$ cat config.mk
export PLATFORM = asap7
export DESIGN_NAME = ext_share_arb
export DESIGN_NICKNAME = d
export VERILOG_FILES = /design/src/rtl/ext_pkg.sv /design/src/rtl/ext_share_arb_rr_arb.sv /design/src/rtl/uxtb.sv /design/src/rtl/ext_share_arb.sv
export SDC_FILE = /design/constraint.sdc
export NUM_CORES = 1
export LEC_CHECK = 0
export BUFFER_PORTS_ARGS = -buffer_cell BUFx2_ASAP7_75t_R
export CORE_UTILIZATION = 45
export CORNER = TC
export CTS_CLUSTER_SIZE = 8
export DETAILED_ROUTE_END_ITERATION = 6
export GPL_ROUTABILITY_DRIVEN = 0
export PLACE_DENSITY = 0.95
export SYNTH_ARGS = -nofsm -noshare
export SYNTH_HDL_FRONTEND = slang
export SYNTH_SLANG_ARGS = --single-unit
$ cat constraint.sdc
# times in ps, capacitances in fF
create_clock -name clk -period 770 [get_ports clk]
set_clock_uncertainty 15 [all_clocks]
set_input_delay 115.5 -clock clk [delete_from_list [all_inputs] [get_ports clk]]
set_output_delay 115.5 -clock clk [all_outputs]
set_load 2 [all_outputs]
$ cat src/rtl/ext_pkg.sv
// Shared types for the extend-unit arbiter: op encoding, response record, op helper.
// No logic; no latency; no backpressure.
package ext_pkg;

    localparam int EXT_NREQ = 4;
    localparam int EXT_ID_W = $clog2(EXT_NREQ);

    // Encoding is {sign, mode}.
    typedef enum logic [1:0] {
        EXT_UXTB = 2'b00,
        EXT_UXTH = 2'b01,
        EXT_SXTB = 2'b10,
        EXT_SXTH = 2'b11
    } ext_op_t;

    typedef struct packed {
        logic [31:0]         data;
        logic [EXT_ID_W-1:0] id;
    } ext_rsp_t;

    function automatic ext_op_t ext_op(input logic mode, input logic sign);
        return ext_op_t'({sign, mode});
    endfunction

endpackage

$ cat src/rtl/ext_share_arb_rr_arb.sv
// Round-robin pick: first requester after 'last', wrapping modulo N.
// Combinational, zero latency.
// No handshake; caller qualifies the grant with slot availability.
module rr_arb #(
    parameter int N = 4,
    parameter int W = $clog2(N)
) (
    input  logic [N-1:0] req,
    input  logic [W-1:0] last,
    output logic [N-1:0] gnt_onehot,
    output logic [W-1:0] gnt_idx
);

    logic         found;
    logic [W-1:0] idx;

    always_comb begin
        gnt_onehot = '0;
        gnt_idx    = '0;
        found      = 1'b0;
        idx        = '0;
        for (int k = 1; k <= N; k++) begin
            idx = W'((int'(last) + k) % N);
            if (!found && req[idx]) begin
                found           = 1'b1;
                gnt_onehot[idx] = 1'b1;
                gnt_idx         = idx;
            end
        end
    end

endmodule

$ cat src/rtl/uxtb.sv
// Byte/halfword zero- or sign-extend of a 32-bit operand.
// Combinational, zero latency.
// No handshake.
module uxtb
    import ext_pkg::*;
(
    input  logic        mode,
    input  logic        sign,
    input  logic [31:0] num,
    output logic [31:0] extended
);

    ext_op_t op;
    logic    unused_hi;

    assign op        = ext_op(mode, sign);
    assign unused_hi = ^num[31:16];

    always_comb begin
        extended = '0;
        case (op)
            EXT_UXTB: extended = {24'h0, num[7:0]};
            EXT_UXTH: extended = {16'h0, num[15:0]};
            EXT_SXTB: extended = {{24{num[7]}}, num[7:0]};
            EXT_SXTH: extended = {{16{num[15]}}, num[15:0]};
            default:  extended = '0;
        endcase
    end

endmodule

$ cat src/rtl/ext_share_arb.sv
// Shares one extend unit among NREQ requesters with round-robin grant and an ID-tagged result slot.
// Latency: accepted in cycle N, result on out_* in cycle N+1; 1/cycle with out_ready held high.
// Backpressure: a stalled slot holds out_* stable, drops all req_ready and freezes the round-robin pointer.
module ext_share_arb
    import ext_pkg::*;
#(
    parameter int NREQ = EXT_NREQ,
    parameter int ID_W = $clog2(NREQ)
) (
    input  logic              clk,
    input  logic              rst,
    input  logic [NREQ-1:0]   req_valid,
    input  logic [NREQ-1:0]   req_mode,
    input  logic [NREQ-1:0]   req_sign,
    input  logic [NREQ*32-1:0] req_data,
    output logic [NREQ-1:0]   req_ready,
    output logic              out_valid,
    input  logic              out_ready,
    output logic [31:0]       out_data,
    output logic [ID_W-1:0]   out_id
);

    logic [NREQ-1:0] gnt_onehot;
    logic [ID_W-1:0] gnt_idx;
    logic [ID_W-1:0] last_gnt;
    logic            free;
    logic            xfer;
    logic            sel_mode;
    logic            sel_sign;
    logic [31:0]     sel_data;
    logic [31:0]     ext_data;
    logic            out_valid_q;
    ext_rsp_t        rsp_q;

    rr_arb #(
        .N (NREQ),
        .W (ID_W)
    ) u_rr_arb (
        .req        (req_valid),
        .last       (last_gnt),
        .gnt_onehot (gnt_onehot),
        .gnt_idx    (gnt_idx)
    );

    assign free      = !out_valid_q || out_ready;
    assign req_ready = (free && !rst) ? gnt_onehot : '0;
    assign xfer      = |req_ready;

    assign sel_mode = req_mode[gnt_idx];
    assign sel_sign = req_sign[gnt_idx];
    assign sel_data = req_data[gnt_idx*32 +: 32];

    uxtb u_uxtb (
        .mode     (sel_mode),
        .sign     (sel_sign),
        .num      (sel_data),
        .extended (ext_data)
    );

    // Pointer moves only on a real transfer so a stalled requester keeps its turn.
    always_ff @(posedge clk) begin
        if (rst) begin
            out_valid_q <= 1'b0;
            rsp_q       <= '0;
            last_gnt    <= ID_W'(NREQ - 1);
        end else if (xfer) begin
            out_valid_q <= 1'b1;
            rsp_q.data  <= ext_data;
            rsp_q.id    <= EXT_ID_W'(gnt_idx);
            last_gnt    <= gnt_idx;
        end else if (out_ready) begin
            out_valid_q <= 1'b0;
        end
    end

    assign out_valid = out_valid_q;
    assign out_data  = rsp_q.data;
    assign out_id    = ID_W'(rsp_q.id);

endmodule

After elaboration in Yosys (flattened, before gate mapping)
Cells that the tools add are included.
{"block": "word_totals", "inputBits": 143, "out_inout_bits": 39, "regBits": 37}
{"block": "classes", "shifts": 1, "eq_ne": 3, "muxes": 35, "reduce_logical": 17, "addsub": 4, "bitwise": 3, "magnitude_cmp": 9}
{"operator": "$pmux 32 s4", "n": 1}
{"operator": "$shiftx 128x8->16", "n": 1}
{"operator": "$mux 4", "n": 5}
{"operator": "$lt 2x3->1 const B", "n": 5}
{"operator": "$mux 1", "n": 15}
{"operator": "$bmux 1 s2", "n": 6}
{"operator": "$or 4x4->4", "n": 3}
{"operator": "$demux 1 s2", "n": 4}
{"operator": "$ge 2x1->1 const B", "n": 4}
{"operator": "$logic_and 1x1->1", "n": 8}
{"operator": "$mux 2", "n": 4}
{"operator": "$logic_not 1->1", "n": 5}
{"operator": "$add 2x1->2 const B", "n": 2}
{"operator": "$add 2x2->2 const B", "n": 2}
{"operator": "$eq 2x2->1 const B", "n": 2}
{"operator": "$reduce_or 4->1", "n": 1}
{"operator": "$eq 2x1->1 const B", "n": 1}
{"operator": "$logic_not 2->1", "n": 1}
{"operator": "$reduce_bool 2->1", "n": 1}
{"operator": "$logic_or 1x1->1", "n": 1}

Depth between registers and ports, before layout
Gate-level depths: netlist (run 1).
{"block": "depth", "depth_word": 17, "mapped_depth": 11, "ltp_nobuf": 7}

Hierarchy
From an unflattened synthesis (run 1), not the netlist that was laid out.
{"block": "hier_totals", "hier_cells": 500, "area_unflattened_um2": 52.094}
{"module": "ext_share_arb", "cells_per_inst": 432, "n_inst": 1, "seq_area_each_um2": 10.789, "area_each_um2": 45.883}
{"module": "uxtb", "cells_per_inst": 37, "n_inst": 1, "seq_area_each_um2": 0.000, "area_each_um2": 3.164}
{"module": "rr_arb", "cells_per_inst": 31, "n_inst": 1, "seq_area_each_um2": 0.000, "area_each_um2": 3.047}

Least setup slack after synthesis (run 1)
Ideal clock, no wire load.
{"block": "synth_timing", "kind": "in2reg", "from": "input req_valid[1]", "to": "register rsp_q (netlist bit out_data[10])", "stages": 11, "t_required_ps": 735.0, "setup_time_ps": 20.0, "arrival_time_ps": 377.3, "slack_ps": 357.7, "path_cell_list": "BUFx6f -> INVx3 -> AO221x1 -> BUFx6f -> NAND2x2 -> BUFx6f -> OA21x2 -> OAI21x1 -> AND4x1 -> BUFx6f -> OA31x2"}
{"block": "synth_between", "elab_chain_len": 16}
{"item": "start, declared", "line_no": "ext_share_arb.sv:12", "rtl": "input logic [NREQ-1:0] req_valid,"}
{"item": "parallel branches: the longest is 16 deep, another holds $bmux 1 s2"}
{"item": "end, declared", "line_no": "ext_share_arb.sv:33", "rtl": "ext_rsp_t rsp_q;"}
Parallel ways; which one is timed is not known. The select of a mux whose other input is x is not followed.
A chain may end at the register's enable or synchronous reset.

Worst setup path in the final report (run 1)
{"block": "layout_timing", "from": "register last_gnt[0]", "to": "register rsp_q (netlist bit out_data[8])"}
{"block": "layout_between", "elab_chain_len": 17}
{"item": "start, declared", "line_no": "ext_share_arb.sv:25", "rtl": "logic [ID_W-1:0] last_gnt;"}
{"item": "start signal, assigned", "line_no": "ext_share_arb.sv:65", "rtl": "last_gnt <= ID_W'(NREQ - 1);"}
{"item": "start signal, assigned", "line_no": "ext_share_arb.sv:70", "rtl": "last_gnt <= gnt_idx;"}
{"item": "parallel branches: the longest is 17 deep, another holds $add 2x1->2"}
Parallel ways; which one is timed is not known. The select of a mux whose other input is x is not followed.

==> flow_summary.ini, run 1 <==
[power]
clockPowerShare_pct = 12.5
vdd_drop_max_mv = 0.9011
p_switching_w = 0.00005120
power_frac_seq_pct = 32.3
combPwrFrac_pct = 55.2
internal_power_w = 0.00008257
swShare_pct = 38.27
powerDensity_nw_per_um2 = 3597
power_leakage_nw = 30.38

[worst_setup_path]
arrival_ps = 550
crit_required_ps = 791
worstPathMaxFanout = 38
rr_startpoint = last_gnt[0]$_SDFFE_PP1P_
rr_worst_depth = 6
crit_start = last_gnt[0]$_SDFFE_PP1P_
critPathCaptureType = register
cpPeakStageDelay_ps = 99
path_class = reg -> reg
slowest_stage = AO221x1
path_cells = AO221x1 > NAND2x2 > OA21x2 > OAI21x1 > AND4x1 > OA31x2
startpoint_type = register

[die]
dieArea_um2 = 102.3
rows = 29
die_x_um = 10.12
die_y_um = 10.12
coreArea_um2 = 63.00
start_util_pct = 47.05
pin_count = 182

[yosys]
synth_top_cell_area_share_pct = 21.64
yosys_warnings = 1
syn-cell-area_um2 = 29.64
syn-instance-count = 265
ys_seq_elements = 22
yosys.area.top_type = DFFHQNx1
synth.avg_cell_area_um2 = 0.1119
yosys-top-cells-area = DFFHQNx1, AO21x1, OA21x2
ys_seq_area_share_pct = 21.64
syn_nets = 408
synth_cell_types = 27

[global_route]
grt_pass1_vias = 2573
grt_first_pass_wirelength_um = 1133
grt_overflow = 0
grt_max_degree = 39
gr-usage-all-layers_pct = 8.591

[sta]
maxSlewHeadroom_pct = 48.33
final_hold_viol_count = 0
setup_viol = 0
max_freq_mhz = 1891
drv_slew = 0
rsz0062_at_grt = no
min_period_over_period_pct = 68.67
tightest_slew_ps = 165.3
fin_crit_ps = 528.7
tns_ps = 0

[outcome]
outcome = finished, final reports clean

[hold_path]
hold_start = out_id[1]$_SDFFE_PP0P_
hold_depth = 2
min_path_type = reg -> reg

[drt]
drt_iter0_drc = 54
first_pass_iters = 4
ant_nets = 0
via_per_inst = 6.615
wl_per_cell_um = 1.797
wl_um = 733
drc_errors = 0
dr_total_vias = 2699

[cts]
ctsResizeCount = 0
hold_buffers = 0
cts_setup_buffers = 0
insertion_delay_ps = 49
tritoncts = done
clockRootBuffer = BUFx2
htreeDepth = 1
cts_buffers = 3
cts_sinks = 22
clk_path_buf_depth = 2
clk_pin_slew_ps = 39

[final_layout]
antenna_cells = 0
area_delta_synth_final_pct = 25.48
drive_gt1_share_pct = 54.57
final_cell_mix = BUFx2, INVx1, AO21x1
fin_util_pct = 59.04
fillerInstances = 348
layout_commonest_cell = BUFx2
final_nets = 494

[run]
maxCapViolations = 0

[placed_design]
io_buffer_count = 117
dp_hpwl_um = 603.7
## cells by family after synthesis
kind of cell | synth area share (%)
buffers and inverters | 15.54
AOI/OAI and AO/OA | 42.84
DFF | 21.64
and+or+nand+nor | 19.97
## cell type report
class | instances | area [µm²] | share of cell area [%]
inverters | 36 | 1.604 | 4.312
flip-flops and latches | 22 | 6.415 | 17.25
well taps | 58 | 1.691 | 4.547
repair buffers | 117 | 8.529 | 22.93
multi-input cells | 171 | 18.62 | 50.06
clock buffers | 4 | 0.3353 | 0.9016
## cells in the mapped netlist, drive strengths merged
master   n
AND2    19
AND3    15
AND4     3
AO21    27
AO22     1
AO221    5
AO32     6
AOI21    9
AOI211   7
AOI221   2
BUF     36
DFFHQN  22
INV     36
NAND2   18
NAND3    1
NOR2     5
OA21    23
OA211   16
OA31     7
OAI21    3
OR2      3
OR3      1
## flip-flops by register name, summed over array words and instances (netlist names)
signal	cells
out_data	17
last_gnt	2
out_id	2
out_valid	1
## per-stage QoR
stage               setup slack (ps)  instances  total power (W)  hold WS [ps]  instance area, µm²
floorplan                      357.7        265        0.0001059         52.79               29.64
global placement               206.3        404        0.0001175         55.36               36.86
detailed placement             199.9        404        0.0001187         55.41               36.86
CTS                            246.0        408        0.0001338         54.24               37.19
global route                   221.8        408        0.0001384         57.30               37.19
finish                         241.3        408        0.0001338         53.44               37.19
## layer usage
| layer | vias to the layer above | global-route usage (%) | wire length [µm] |
|---|---|---|---|
| M2 | 1342 | 17.72 | 247 |
| M3 | 199 | 15.00 | 303 |
| M7 | - | 0 | 0 |
| M1 | 1078 | - | - |
| M6 | 0 | 0 | 0 |
| M5 | 2 | 6.932 | 97 |
| M4 | 78 | 2.960 | 84 |
## critical path, delay by kind of cell (launching register included)
| kind | cells | cell delay, ps |
|---|---|---|
| AOI/OAI and AO/OA | 4 | 238 |
| DFF | 1 | 96 |
| and+or+nand+nor | 2 | 158 |
## power by group through the flow
stage | logic (W) | registers, W | clock network, W
floorplan | 0.0000623 | 0.0000436 | 0
global route | 0.0000773 | 0.0000434 | 0.0000176
finish | 0.0000738 | 0.0000432 | 0.0000168
CTS | 0.0000741 | 0.0000432 | 0.0000165
detailed placement | 0.0000740 | 0.0000448 | 0
global placement | 0.0000729 | 0.0000447 | 0
## path summary, 6_finish.rpt
| kind | endpoint | slack (ps) |
|---|---|---|
| setup / recovery | out_data[8]$_SDFFE_PP0P_ | 241 |
| hold / removal | out_id[1]$_SDFFE_PP0P_ | 53 |
| setup reg to reg | out_data[8]$_SDFFE_PP0P_ | 241 |
| hold reg to reg | out_id[1]$_SDFFE_PP0P_ | 53 |
(Power assumes the default switching activity.)
==> inputs of run 2 (changes only) <==
CORE_UTILIZATION = 42   (was 45)
PLACE_DENSITY = 0.9   (was 0.95)
clock period = 510 ps   (was 770 ps; I/O delays follow)
==> run 2 against run 1 <==
Effect of this change: via count rose by 0.78%; register-to-register slack got worse by 180 ps; worst setup slack got worse by 180 ps; fmax rose by 17%; critical endpoint is now out_data[14]$_SDFFE_PP0P_; first-iteration DRC count fell by 3.7%; global-route usage fell by 0.45 points; largest power group unchanged; cell count rose by 1.5%; power rose by 53%; largest cell class unchanged.
==> flow_summary.ini, run 2 (synthesis results as in run 1) <==
[sta]
max_freq_mhz = 2217
tightest_slew_ps = 167.5
min_period_over_period_pct = 88.43
fin_crit_ps = 451.0
timing.hold.ws_ps = 27.94
final_hold_viol_count = 0
tns_ps = 0
maxSlewHeadroom_pct = 47.64
rsz0062_at_grt = no
drv_slew = 0
setup_viol = 0

[worst_setup_path]
rr_startpoint = last_gnt[1]$_SDFFE_PP1P_
startpoint_type = register
arrival_ps = 472
rr_worst_depth = 7
path_cells = AO221x1 > BUFx3 > AO21x1 > OA21x2 > OAI21x1 > AND4x1 > OA31x2
crit_start = last_gnt[1]$_SDFFE_PP1P_
slowest_stage = DFFHQNx1
worstPathMaxFanout = 12
path_class = reg -> reg
critPathCaptureType = register
cpPeakStageDelay_ps = 94
crit_required_ps = 531

[cts]
hold_buffers = 0
ctsResizeCount = 0
tritoncts = done
cts_setup_buffers = 0
cts_sinks = 22
clk_pin_slew_ps = 38
cts_buffers = 3
clockRootBuffer = BUFx2
htreeDepth = 1
clk_path_buf_depth = 2
insertion_delay_ps = 49

[drt]
drc_errors = 0
drt_iter0_drc = 52
wl_per_cell_um = 1.795
first_pass_iters = 3
wl_um = 743
ant_nets = 0
via_per_inst = 6.570
dr_total_vias = 2720

[global_route]
gr-usage-all-layers_pct = 8.143
grt_first_pass_wirelength_um = 1169
m4_usage_pct = 2.956
grt_pass1_vias = 2591
use_m3_pct = 14.69
grt_max_degree = 27
grt_overflow = 0
grt-busiest-layer = M2
grt_use_m2_pct = 17.17

[final_layout]
antenna_cells = 0
largest_register_ffs = 17
final_cell_mix = BUFx2, INVx1, AO21x1
final_nets = 498
area_delta_synth_final_pct = 26.86
layout_commonest_cell = BUFx2
fin_cells = 414
drive_gt1_share_pct = 55.08
fin_util_pct = 55.46

[die]
die_y_um = 10.40
dieArea_um2 = 108.2
die_x_um = 10.40
pin_count = 182
rows = 30
coreArea_um2 = 67.80
start_util_pct = 43.72

[outcome]
outcome = finished, final reports clean

[hold_path]
min_path_type = in -> reg
hold_depth = 2
hold_start = rst

[power]
vdd_drop_max_mv = 1.336
fin_total_pwr_w = 0.0002044
power_leakage_nw = 30.80
powerDensity_nw_per_um2 = 5435

[placed_design]
place_inst = 410
dp_hpwl_um = 609.8
io_buffer_count = 117

[run]
maxCapViolations = 0
[run 2: worst max-delay path, delay by kind of cell, from the launching register on]
| kind | cells | cell delay [ps] |
|---|---|---|
| AO/OA/AOI/OAI | 5 | 206 |
| buffers and inverters | 1 | 39 |
| flip-flops | 1 | 94 |
| AND/OR/NAND/NOR | 1 | 78 |
[run 2: layout make-up]
cell class,count,area (µm²)
clock buffer,4,0.3353
fill,382,30.20
inverter,36,1.604
multi-input combinational,171,18.62
sequential,22,6.415
tap,60,1.750
timing repair buffer,121,8.879
[run 2: final timing paths]
| check | slack, ps | to |
|---|---|---|
| setup / recovery | 59 | out_data[14]$_SDFFE_PP0P_ |
| hold / removal | 28 | out_id[1]$_SDFFE_PP0P_ |
| setup reg to reg | 59 | out_data[14]$_SDFFE_PP0P_ |
| hold reg to reg | 54 | out_id[1]$_SDFFE_PP0P_ |
[run 2: layer usage]
metal / vias to the layer above / routed length, µm
M7: - / 0
M4: 75 / 79
M6: 0 / 0
M2: 1348 / 263
M3: 211 / 317
M5: 0 / 82
M1: 1086 / -
[run 2: per-stage QoR]
step	area (µm²)	worst slack [ps]
after floorplan	29.64	136.7
after global placement	37.27	48.31
after detailed placement	37.27	45.90
after CTS	37.60	62.34
after global routing	37.60	46.10
final	37.60	59.02
[run 2: report_power, final]
group | leakage, nW | internal, W | switching (W)
Combinational | 25.5 | 0.0000552 | 0.0000584
Clock | 0.341 | 0.00000966 | 0.0000158
Sequential | 4.94 | 0.0000612 | 0.00000403
Total | 30.8 | 0.000126 | 0.0000782
==> inputs of run 3 (changes only) <==
CORE_UTILIZATION = 50   (was 42)
SYNTH_HIERARCHICAL = 1   (was unset)
SYNTH_MINIMUM_KEEP_SIZE = 0   (was unset)
==> run 3 against run 2 <==
Effect of this change: sequential power rose by 150%; critical path depth increased by 5; synthesized cell count grew 45%; power grew 150%; combinational power grew to 2.6 times the previous value; register-to-register slack got worse by 23 ps; wire length increased by 11%; highest routed layer unchanged; die area up 16%; largest power group unchanged; fmax decreased by 4.8%.
==> flow_summary.ini, run 3 <==
[global_route]
gr-usage-all-layers_pct = 8.505
grt_first_pass_wirelength_um = 1407
grt_max_degree = 37
grt_overflow = 0
grt_pass1_vias = 3364

[final_layout]
final_cell_mix = BUFx2, INVx1, NAND2x1, OA211x2, DFFHQNx1
antenna_cells = 0
final_nets = 603
area_delta_synth_final_pct = 16.62
layout_commonest_cell = BUFx2
largest_register_ffs = 32
drive_gt1_share_pct = 43.60

[yosys]
syn-instance-count = 385
syn-cell-area_um2 = 42.54
synth.avg_cell_area_um2 = 0.1105
syn_nets = 528
yosys_warnings = 34

[worst_setup_path]
arrival_ps = 510
crit_start = last_gnt[1]$_SDFFE_PP1P_
r2r-end = out_data[26]$_SDFFE_PP0P_
rr_worst_depth = 12
startpoint_type = register
rrSetupSlack_ps = 36
worstPathMaxFanout = 21
rr_startpoint = last_gnt[1]$_SDFFE_PP1P_
crit_required_ps = 546
critPathCaptureType = register
worstSetupEndpoint = out_data[26]$_SDFFE_PP0P_
path_class = reg -> reg

[cts]
clk_pin_slew_ps = 34
insertion_delay_ps = 53
cts_sinks = 37
tritoncts = done
hold_buffers = 0
ctsResizeCount = 0
clk_path_buf_depth = 2
cts_setup_buffers = 0
clockRootBuffer = BUFx2
cts_buffers = 5
htreeDepth = 2

[sta]
final_hold_viol_count = 0
tns_ps = 0
setup_viol = 0
max_freq_mhz = 2111
drv_slew = 0
tightest_slew_ps = 124.6
fin_crit_ps = 473.7
min_period_over_period_pct = 92.88
maxSlewHeadroom_pct = 61.06
timing.hold.ws_ps = 44.31
setup_slack_ps = 36.30
rsz0062_at_grt = no

[run]
maxCapViolations = 0

[placed_design]
place_worst_setup_slack_ps = 47.13
io_buffer_count = 117
dp_hpwl_um = 680

[drt]
wl_um = 824
dr_total_vias = 3246
wl_per_cell_um = 1.564
drt_iter0_drc = 165
first_pass_iters = 4
ant_nets = 0
via_per_inst = 6.159
drc_errors = 0

[power]
powerDensity_nw_per_um2 = 10180
fin_total_pwr_w = 0.0005052
vdd_drop_max_mv = 2.665
power_leakage_nw = 38.68

[die]
coreArea_um2 = 81.79
start_util_pct = 52.01
die_x_um = 11.22
pin_count = 182
die_y_um = 11.22
rows = 33
dieArea_um2 = 126.0

[hold_path]
min_path_type = reg -> reg

[outcome]
outcome = finished, final reports clean
## run 3: area by class of cell
type	count	area, µm²
multi-input cells	207	23.27
clock inverters	1	0.07290
clock buffers	7	0.5540
inverters	83	3.689
well taps	66	1.925
repair buffers	126	9.317
flip-flops and latches	37	10.79
fillers	456	32.18
## run 3: critical path, stage by stage, from the launching register on
cell	delay [ps]
DFFHQNx1	60
INVx1	50
INVx2	24
OA21x2	28
AO21x1	22
AO21x2	51
NAND2x1	25
OA211x2	30
NOR2x1	33
AND2x2	36
AO21x1	22
AND2x2	37
AO21x2	34
## run 3: worst min-delay path by stage
stage / startpoint / to / slack, ps / cells after the start
4_1_cts: out_id[1]$_SDFFE_PP0P_ / out_id[1]$_SDFFE_PP0P_ / 44 / 1
3_5_place_dp: out_id[1]$_SDFFE_PP0P_ / out_id[1]$_SDFFE_PP0P_ / 45 / 1
5_1_grt: out_id[1]$_SDFFE_PP0P_ / out_id[1]$_SDFFE_PP0P_ / 46 / 1
2_1_floorplan: out_id[0]$_SDFFE_PP0P_ / out_id[0]$_SDFFE_PP0P_ / 42 / 1
3_3_place_gp: out_id[1]$_SDFFE_PP0P_ / out_id[1]$_SDFFE_PP0P_ / 44 / 1
6_report: out_id[1]$_SDFFE_PP0P_ / out_id[1]$_SDFFE_PP0P_ / 44 / 1
## run 3: metal layers
metal | routed length (µm) | share of wire, % | GRT usage (%) | vias to the layer above
M3 | 369 | 45 | 16.58 | 199
M5 | 55 | 6.7 | 3.586 | 0
M6 | 0 | 0 | 0 | 0
M1 | - | - | - | 1386
M2 | 278 | 34 | 16.65 | 1601
M7 | 0 | 0 | 0 | -
M4 | 120 | 15 | 4.906 | 60
## run 3: power breakdown
group | leakage [nW] | total [W] | internal, W | switching, W
Combinational | 29.8 | 0.000299 | 0.000141 | 0.000158
Sequential | 8.29 | 0.000163 | 0.000142 | 0.0000202
Clock | 0.622 | 0.0000441 | 0.0000162 | 0.0000279
Total | 38.7 | 0.000505 | 0.000299 | 0.000206
## run 3: per-stage QoR
stage / instance area [µm²] / util [%] / cells
CTS: 49.62 / 60.66 / 527
global placement: 48.99 / 59.89 / 519
finish: 49.62 / 60.66 / 527
floorplan: 42.54 / - / 385
detailed placement: 48.99 / 59.89 / 519
global route: 49.62 / 60.66 / 527
